===== config.mk =====
export PLATFORM = asap7
export DESIGN_NAME = bit_serial_subtractor_flat
export DESIGN_NICKNAME = d
export VERILOG_FILES = /design/src/rtl/bit_serial_subtractor_pkg.sv /design/src/rtl/bit_serial_subtractor_if.sv /design/src/rtl/bit_serial_subtractor_full_sub.sv /design/src/rtl/bit_serial_subtractor.sv /design/src/flat_wrapper.sv
export SDC_FILE = /design/constraint.sdc
export NUM_CORES = 1
export LEC_CHECK = 0
export BUFFER_PORTS_ARGS = -buffer_cell BUFx2_ASAP7_75t_R
export CORE_ASPECT_RATIO = 1.2
export CORE_MARGIN = 1
export CORE_UTILIZATION = 50
export CORNER = BC
export DETAILED_ROUTE_END_ITERATION = 8
export MAX_ROUTING_LAYER = M5
export PLACE_DENSITY_LB_ADDON = 0.2
export SETUP_SLACK_MARGIN = 2.0
export SLEW_MARGIN = 20
export SYNTH_ARGS = -nofsm -noshare
export SYNTH_HDL_FRONTEND = slang
export SYNTH_SLANG_ARGS = --single-unit
export TNS_END_PERCENT = 5

===== constraint.sdc =====
# times in ps, capacitances in fF
create_clock -name clk -period 200 [get_ports clk]
set_clock_uncertainty 5 [all_clocks]
set_input_delay 40 -clock clk [delete_from_list [all_inputs] [get_ports clk]]
set_output_delay 40 -clock clk [all_outputs]
set_load 5 [all_outputs]

===== src/rtl/bit_serial_subtractor_pkg.sv =====
// bit_serial_subtractor_pkg: FSM state encoding and default operand width
package bit_serial_subtractor_pkg;
   localparam int WIDTH_DEF = 8;
   typedef enum logic [1:0] {IDLE, SHIFT, DONE} state_t;
endpackage


===== src/rtl/bit_serial_subtractor_if.sv =====
// bit_serial_subtractor_if: request/result bundle of the bit-serial subtractor
interface bit_serial_subtractor_if #(parameter int WIDTH = bit_serial_subtractor_pkg::WIDTH_DEF);
   logic start, bin, busy, done, bout, zero, ovf;
   logic [WIDTH-1:0] a, b, diff;
   modport master(output start, a, b, bin, input busy, done, diff, bout, zero, ovf);
   modport slave(input start, a, b, bin, output busy, done, diff, bout, zero, ovf);
endinterface


===== src/rtl/bit_serial_subtractor_full_sub.sv =====
// full_sub: 1-bit full subtractor stage, diff = a - b - c with borrow out
module full_sub (
   input  logic a,
   input  logic b,
   input  logic c,
   output logic diff,
   output logic br
);
   assign diff = a ^ b ^ c;
   assign br = (~a & b) | (~(a ^ b) & c);
endmodule


===== src/rtl/bit_serial_subtractor.sv =====
// bit_serial_subtractor: LSB-first serial a - b - bin through one reused full_sub stage
module bit_serial_subtractor
   import bit_serial_subtractor_pkg::*;
#(
   parameter int WIDTH = WIDTH_DEF
) (
   input logic clk,
   input logic rst_n,
   bit_serial_subtractor_if.slave bus
);
   localparam int CW = $clog2(WIDTH) + 1;
   state_t state, state_nx;
   logic [WIDTH-1:0] sa, sb, res, diff_q, res_fin;
   logic [CW-1:0] cnt;
   logic br, d, br_nx, bout_q, zero_q, ovf_q, last;
   full_sub u_fs (.a(sa[0]), .b(sb[0]), .c(br), .diff(d), .br(br_nx));
   assign last = cnt == CW'(WIDTH - 1);
   assign res_fin = {d, res[WIDTH-1:1]};
   always_comb begin
      state_nx = state == IDLE  ? (bus.start ? SHIFT : IDLE) :
                 state == SHIFT ? (last ? DONE : SHIFT) : IDLE;
   end
   // On the last SHIFT cycle sa[0]/sb[0] still hold the operand MSBs, so ovf needs no extra storage
   always_ff @(posedge clk or negedge rst_n) begin
      if (!rst_n) begin
         state <= IDLE;
         sa <= '0;
         sb <= '0;
         res <= '0;
         br <= 1'b0;
         cnt <= '0;
         diff_q <= '0;
         bout_q <= 1'b0;
         zero_q <= 1'b0;
         ovf_q <= 1'b0;
      end else begin
         state <= state_nx;
         if (state == IDLE && bus.start) begin
            sa <= bus.a;
            sb <= bus.b;
            br <= bus.bin;
            cnt <= '0;
         end else if (state == SHIFT) begin
            sa <= sa >> 1;
            sb <= sb >> 1;
            res <= res_fin;
            br <= br_nx;
            cnt <= cnt + 1'b1;
            if (last) begin
               diff_q <= res_fin;
               bout_q <= br_nx;
               zero_q <= res_fin == '0;
               ovf_q <= (sa[0] != sb[0]) && (d != sa[0]);
            end
         end
      end
   end
   assign bus.busy = state == SHIFT;
   assign bus.done = state == DONE;
   assign bus.diff = diff_q;
   assign bus.bout = bout_q;
   assign bus.zero = zero_q;
   assign bus.ovf = ovf_q;
endmodule


===== src/flat_wrapper.sv =====
// flat-port wrapper written by rule: the top's interface ports become plain ports
module bit_serial_subtractor_flat import bit_serial_subtractor_pkg::*;
#(
   parameter int WIDTH = WIDTH_DEF
)
  (clk, rst_n, bus_start, bus_a, bus_b, bus_bin, bus_busy, bus_done, bus_diff, bus_bout, bus_zero, bus_ovf);
  bit_serial_subtractor_if #(.WIDTH(WIDTH)) bus_i ();
  input logic clk;
  input logic rst_n;
  input wire logic [$bits(bus_i.start)-1:0] bus_start;
  input wire logic [$bits(bus_i.a)-1:0] bus_a;
  input wire logic [$bits(bus_i.b)-1:0] bus_b;
  input wire logic [$bits(bus_i.bin)-1:0] bus_bin;
  output wire logic [$bits(bus_i.busy)-1:0] bus_busy;
  output wire logic [$bits(bus_i.done)-1:0] bus_done;
  output wire logic [$bits(bus_i.diff)-1:0] bus_diff;
  output wire logic [$bits(bus_i.bout)-1:0] bus_bout;
  output wire logic [$bits(bus_i.zero)-1:0] bus_zero;
  output wire logic [$bits(bus_i.ovf)-1:0] bus_ovf;
  assign bus_i.start = bus_start;
  assign bus_i.a = bus_a;
  assign bus_i.b = bus_b;
  assign bus_i.bin = bus_bin;
  assign bus_busy = bus_i.busy;
  assign bus_done = bus_i.done;
  assign bus_diff = bus_i.diff;
  assign bus_bout = bus_i.bout;
  assign bus_zero = bus_i.zero;
  assign bus_ovf = bus_i.ovf;
  bit_serial_subtractor #(.WIDTH(WIDTH)) u_core (.clk(clk), .rst_n(rst_n), .bus(bus_i));
endmodule

==> results of run 1 <==
-- state kept, by name, indices dropped and copies added, names as in the netlist --
name and cells:
u_core.sa 8, u_core.bus.bout 1, u_core.bus.zero 1, u_core.sb 8
u_core.bus.diff 8, u_core.state 2, u_core.res 7, u_core.br 1
u_core.bus.ovf 1, u_core.cnt 4
-- power breakdown --
group | switching, mW | internal (mW) | total [mW]
Sequential | 0.116 | 0.518 | 0.634
Clock | 0.0945 | 0.0529 | 0.147
Combinational | 0.470 | 0.439 | 0.910
Total | 0.681 | 1.01 | 1.69
-- per-layer routing --
metal	global-route usage [%]	part of all wire (%)	vias up
M1	-	-	788
M2	14.4	36	1089
M3	14.6	51	96
M4	2.93	9.6	18
M5	2.11	3.4	0
M6	-	0	0
M7	-	0	-
-- per-stage QoR --
stage	setup WS (ps)	cells	instance area (µm²)	hold WS (ps)
finish	6.69	347	36.8	4.62
global route	-0.215	347	36.8	2.21
CTS	2.07	345	36.4	4.23
detailed placement	7.56	334	35.4	33.2
global placement	10.9	334	35.4	32.8
floorplan	14.1	242	31.4	18.1
-- worst max-delay path by stage --
stage,to,slack [ps]
floorplan,bus_done,14
global placement,u_core.bus.zero,11
detailed placement,u_core.bus.zero,8
CTS,bus_done,2
global route,bus_busy,-0.2
finish,bus_busy,7
-- repair_timing --
action / CTS / global route
setup endpoints to repair: 2 / 4
gates resized for setup: 7 / 10
setup buffers: 3 / 2
pin swaps: 1 / 2
-- worst reg2reg max path: cells and delay by family, from the launching register on --
family / cells / stage delay [ps]
adders and majority gates: 1 / 50
AOI/OAI and AO/OA: 1 / 12
DFF: 1 / 49
buffers and inverters: 2 / 26
and+or+nand+nor: 2 / 40
-- final cells by class --
cell class                      instances  area [µm²]  area share [%]
Timing Repair Buffer                   50        4.17            11.3
Tie cell                               41        1.79            4.88
Clock buffer                            8       0.583            1.59
Sequential cell                        41        15.5            42.3
Tap cell                               60        1.75            4.76
Multi-Input combinational cell        111        11.2            30.5
Inverter                               36        1.71            4.64
-- layout by cell type, fill, tap and decap left out, types with 3 or more instances in the layout --
cell type	Yosys	routed
TIEHIx1	1	41
BUFx2	10	38
AOI21x1	8	8
INVx2	1	3
NAND2x1	8	8
BUFx6f	1	4
NOR2x1	8	8
AOI22x1	12	12
AND3x1	27	27
OA21x2	11	11
BUFx3	0	16
DFFASRHQNx1	41	41
AO21x1	21	21
OR3x1	3	3
INVx1	34	31
-- cells by family (layout without fill, tap and decap cells) --
family	after synthesis	count (layout)	synth area share (%)
compound gates	57	57	21.1
fa+ha+maj	1	1	0.688
buf+inv	49	94	9.68
flops	41	41	52.4
other cells	1	41	0.147
simple gates	53	53	16.0
==> metrics.csv, run 1 <==
stage,metric,value,unit
global_routing,global-route wire length before repair,837,µm
critical_path,Crit Path Class,flip-flop to output port,
floorplanning,Die Y,10.4,µm
timing,Final Setup Violations,0,
critical_path,Crit. Startpoint,u_core.state[1],
synth,synthesized instance count,202,
detailed_routing,WL M4,48,µm
placed_design,Final HPWL DP,363,µm
hold_path,hold-critical path endpoint,u_core.sa[7],
global_routing,vias in the first global route,1920,
detailed_routing,DRT Pass-1 Iters,2,
critical_path,Buf/Inv on CP,3,
synth,post-synthesis sequential area ratio,52.4,%
synth,synthesized area per cell,0.147,µm²
detailed_routing,M2 wire length,179,µm
cells_and_area,Area Overhead vs Synth,23.9,%
detailed_routing,vias per inst,5.74,
critical_path,Critical Path RT,155,ps
global_routing,GRT Overall Usage,9.09,%
timing,final hold viol count,0,
detailed_routing,DR WL M3,258,µm
critical_path,r2r worst-path depth,6,
critical_path,Crit-path slowest cell,DFFASRHQNx1,
floorplanning,Initial Util,52.6,%
floorplanning,core footprint,56.4,µm²
synth,ys flop type,DFFASRHQNx1,
power_and_ir_drop,PwrDens,46000,nW/µm²
detailed_routing,WL final,502,µm
timing,setup tns final,0,ps
placed_design,PortBufs,32,
floorplanning,# IOs,33,
global_routing,total gr overflow,0,
detailed_routing,routed len/inst,1.45,µm
floorplanning,die footprint,94.3,µm²
critical_path,worst r2r src,u_core.br,
job,MaxCap Viol Count,0,
synth,Seq cells post-synth,41,
critical_path,delay of the slowest cell on the worst path,58,ps
detailed_routing,Antenna Nets Post-Route,0,
cells_and_area,Layout Utilization,65.1,%
cells_and_area,share of cells above drive strength 1,27.9,%
critical_path,Top delay family on crit path,flip-flops,
global_routing,largest net degree at the start of global routing,42,
synth,most common cell in the netlist,DFFASRHQNx1,
hold_path,worst min-delay path category,primary input to flip-flop,
critical_path,most used cell along the critical path,BUFx6f,
clock_tree,hold_buf cts,0,
clock_tree,Root Driver,BUFx2,
clock_tree,CTS tree,built,
placed_design,RD Place Congestion,0.531,
power_and_ir_drop,Leak,17.0,nW
synth,synthesized area,29.7,µm²
synth,Syn. warnings,1,
detailed_routing,Residual DRC,0,
timing,period utilisation layout,96.7,%
timing,FMAX,5170,MHz
timing,Final Critical Period,193,ps
clock_tree,H-tree Lvls,2,
synth,post-synth top area cell,DFFASRHQNx1,
cells_and_area,fill count,324,
clock_tree,CTS buffer count,5,
cells_and_area,Layout Nets,307,
hold_path,WHS Path Cells,2,
critical_path,WP data arrival,148,ps
clock_tree,clk slew on worst S/H paths,26,ps
clock_tree,Clock Path Buffers,2,
floorplanning,Site Rows,30,
critical_path,r2r setup slk,8,ps
critical_path,Worst path depth,4,
critical_path,FF-to-FF End,u_core.bus.zero,
floorplanning,Die Width,9.03,µm
synth,Post-synth top cells,"41 x DFFASRHQNx1, 34 x INVx1, 27 x AND3x1",
critical_path,startpoint type of the worst setup path,flip-flop,
clock_tree,later-pin clock latency in the skew report,38,ps
timing,Slew @ Worst Pin,142,ps
critical_path,crit path cell chain,NAND2x2 > BUFx6f > INVx4 > BUFx6f,
run_status,status,"complete, no violations",
hold_path,HP Start,bus_a[7],
power_and_ir_drop,Power Total,1.69,mW
timing,Relative slew margins,55.8,%
cells_and_area,Ant. Diodes,0,
critical_path,CP max FO,3,
synth,share of the synthesized area in the top cell type,52.4,%
synth,"top cells by area, synth","DFFASRHQNx1 52%, AND3x1 8.0%, AO21x1 6.2%, AOI22x1 5.9%, INVx1 5.0%",
synth,"Distinct cells, synth",27,
timing,Final Max Tran Viols,0,
detailed_routing,DRT iter0 DRCs,35,
timing,RSZ-0062 raised after global routing,true,
detailed_routing,vias post-DR,1991,
critical_path,Setup crit end kind,output port,
power_and_ir_drop,Peak VDD IR,8.44,mV
synth,asr flop ratio synth,100,%
clock_tree,number of sinks on the clock net,41,
(Power assumes the default switching activity.)
==> run 2, diff against run 1 <==
--- a/config.mk
+++ b/config.mk
@@ -17,5 +17,7 @@
 export SLEW_MARGIN = 20
 export SYNTH_ARGS = -nofsm -noshare
 export SYNTH_HDL_FRONTEND = slang
+export SYNTH_HIERARCHICAL = 1
+export SYNTH_MINIMUM_KEEP_SIZE = 0
 export SYNTH_SLANG_ARGS = --single-unit
 export TNS_END_PERCENT = 5
==> metrics.csv, run 2 <==
stage,metric,value,unit
cells_and_area,Ant. Diodes,0,
cells_and_area,Layout Cells excl Fill,356,
power_and_ir_drop,Seq pwr share,37.1,%
clock_tree,Root Driver,BUFx2,
timing,hold slack,12.2,ps
timing,RSZ-0062 raised after global routing,true,
critical_path,Critical Path RT,155,ps
synth,post-synth top area cell,DFFASRHQNx1,
clock_tree,H-tree Lvls,2,
global_routing,vias in the first global route,1922,
synth,ys flop type,DFFASRHQNx1,
synth,Seq cells post-synth,41,
timing,FMAX,5180,MHz
floorplanning,die footprint,95.4,µm²
global_routing,global-route wire length before repair,870,µm
cells_and_area,fill count,346,
detailed_routing,Antenna Nets Post-Route,0,
critical_path,Setup crit end kind,output port,
detailed_routing,vias post-DR,2059,
critical_path,Crit Path Class,flip-flop to output port,
synth,Post-synth top cells,"41 x DFFASRHQNx1, 29 x INVx1, 20 x AND3x1",
floorplanning,Die Width,9.09,µm
placed_design,PortBufs,32,
synth,Syn. warnings,34,
synth,"Distinct cells, synth",26,
clock_tree,number of sinks on the clock net,41,
synth,"top cells by area, synth","DFFASRHQNx1 52%, AND3x1 5.8%, OA21x2 5.8%, AO21x1 4.4%, INVx1 4.2%",
detailed_routing,DRT iter0 DRCs,46,
placed_design,Placed Instances,339,
global_routing,largest net degree at the start of global routing,42,
placed_design,Placement Cell Area,36.1,µm²
power_and_ir_drop,Clk pwr share,11.1,%
floorplanning,Site Rows,31,
synth,asr flop ratio synth,100,%
critical_path,r2r setup slk,8,ps
critical_path,CP max FO,5,
critical_path,WP data arrival,148,ps
timing,Final Max Tran Viols,0,
detailed_routing,Residual DRC,0,
cells_and_area,"commonest non-fill, non-tap cells in the layout","41 x DFFASRHQNx1, 41 x TIEHIx1, 36 x BUFx2, 27 x INVx1, 20 x AND3x1",
clock_tree,clk slew on worst S/H paths,28,ps
global_routing,GRT Overall Usage,9.37,%
synth,most common cell in the netlist,DFFASRHQNx1,
cells_and_area,Layout Nets,314,
floorplanning,Die Y,10.5,µm
cells_and_area,share of cells above drive strength 1,32.0,%
synth,synthesized area per cell,0.146,µm²
floorplanning,Initial Util,51.3,%
power_and_ir_drop,Peak VDD IR,7.67,mV
detailed_routing,M2 wire length,208,µm
clock_tree,later-pin clock latency in the skew report,40,ps
power_and_ir_drop,Comb power frac,51.8,%
detailed_routing,vias per inst,5.78,
power_and_ir_drop,Switching Power,0.645,mW
job,MaxCap Viol Count,0,
hold_path,worst min-delay path category,primary input to asynchronous set/reset pin,
clock_tree,CTS tree,built,
timing,Slew @ Worst Pin,144,ps
run_status,status,"complete, no violations",
clock_tree,Clock Path Buffers,2,
cells_and_area,Final Cell Area,37.9,µm²
timing,Relative slew margins,55.0,%
placed_design,RD Place Congestion,0.513,
timing,period utilisation layout,96.6,%
timing,Final Critical Period,193,ps
detailed_routing,DRT Pass-1 Iters,3,
floorplanning,core footprint,58.8,µm²
detailed_routing,WL final,523,µm
clock_tree,CTS buffer count,5,
power_and_ir_drop,P_int,0.984,mW
synth,synthesized area,30.1,µm²
timing,final hold viol count,0,
power_and_ir_drop,PwrDens,43000,nW/µm²
power_and_ir_drop,Sw Ratio,39.6,%
detailed_routing,routed len/inst,1.47,µm
global_routing,total gr overflow,0,
synth,synthesized instance count,206,
synth,share of the synthesized area in the top cell type,51.6,%
power_and_ir_drop,Leak,18.0,nW
synth,post-synthesis sequential area ratio,51.6,%
detailed_routing,DR WL M3,263,µm
timing,Final Setup Violations,0,
critical_path,startpoint type of the worst setup path,flip-flop,
detailed_routing,WL M4,37,µm
cells_and_area,Area Overhead vs Synth,25.7,%
placed_design,Final HPWL DP,360,µm
floorplanning,# IOs,33,
## run 2: cell types whose count changed after synthesis, moves of 5 or more
cell     previous run  this run
INVx1              34        29
OA21x2             11        17
AO21x1             21        15
AOI22x1            12         6
OR3x1               3         8
OAI21x1             1         6
AND3x1             27        20
## run 2: final cells by class
class,instances,area [µm²],area share (%)
tie,41,1.79,4.73
clock buffer,6,0.598,1.58
sequential,41,15.5,41.0
clock inverter,2,0.146,0.385
multi-input combinational,118,11.9,31.4
inverter,34,1.66,4.39
timing repair buffer,52,4.45,11.7
tap,62,1.81,4.77
## run 2: per-layer routing
metal  share of wire, %  track usage, %  vias up
M7                    0               -        -
M6                    0               -        0
M5                  2.7            1.92        0
M4                  7.1            2.15       14
M3                   50            14.5       88
M2                   40            16.6     1146
M1                    -               -      811
## run 2: cells by family (layout without fill, tap and decap cells)
| group | count (synthesis) | in the layout | share of synthesized area (%) |
|---|---|---|---|
| fa+ha+maj | 1 | 1 | 0.677 |
| simple gates | 57 | 57 | 16.8 |
| other cells | 1 | 41 | 0.145 |
| buf+inv | 46 | 94 | 9.05 |
| compound gates | 60 | 60 | 21.8 |
| flops | 41 | 41 | 51.6 |
## run 2: power by group through the flow
stage | Combinational (mW) | Sequential, mW | Clock (mW)
floorplan | 0.664 | 0.606 | 0
global placement | 0.784 | 0.613 | 0
detailed placement | 0.793 | 0.615 | 0
CTS | 0.827 | 0.605 | 0.182
global route | 0.883 | 0.614 | 0.190
finish | 0.844 | 0.605 | 0.180
## run 2: per-stage QoR
| stage | utilization, % | setup TNS (ps) | total power, mW | setup WS (ps) |
|---|---|---|---|---|
| 3_3_place_gp | 61.4 | -4.51 | 1.40 | -4.51 |
| 6_report | 64.5 | 0 | 1.63 | 6.84 |
| 5_1_grt | 64.5 | -0.528 | 1.69 | -0.528 |
| 3_5_place_dp | 61.4 | -18.9 | 1.41 | -12.7 |
| 2_1_floorplan | - | 0 | 1.27 | 2.53 |
| 4_1_cts | 63.5 | -3.46 | 1.61 | -3.46 |
## run 2: critical path: stages, from the launching register on
cell and delay [ps]:
DFFASRHQNx1 53, BUFx6f 19, NAND2x2 11, INVx3 9
BUFx6f 15
## run 2: path summary, 6_finish.rpt
| path | from | endpoint | cells past startpoint |
|---|---|---|---|
| worst max-delay path | u_core/state[1] | bus_busy | 4 |
| worst min-delay path | rst_n | u_core/cnt[0] | 1 |
| worst max register to register | u_core/sa[0] | u_core/bus.zero | 7 |
| worst min register to register | u_core/sb[1] | u_core/sb[1] | 1 |
| max in group asynchronous | rst_n | u_core/sa[2] | 1 |
| min in group clk | bus_a[7] | u_core/sa[7] | 3 |
## run 2: what timing repair did
action	CTS	global route
setup endpoints to repair	3	3
setup buffers	2	6
gates resized for setup	9	2
pin swaps	2	1
cloned	1	0
hold buffers	0	0
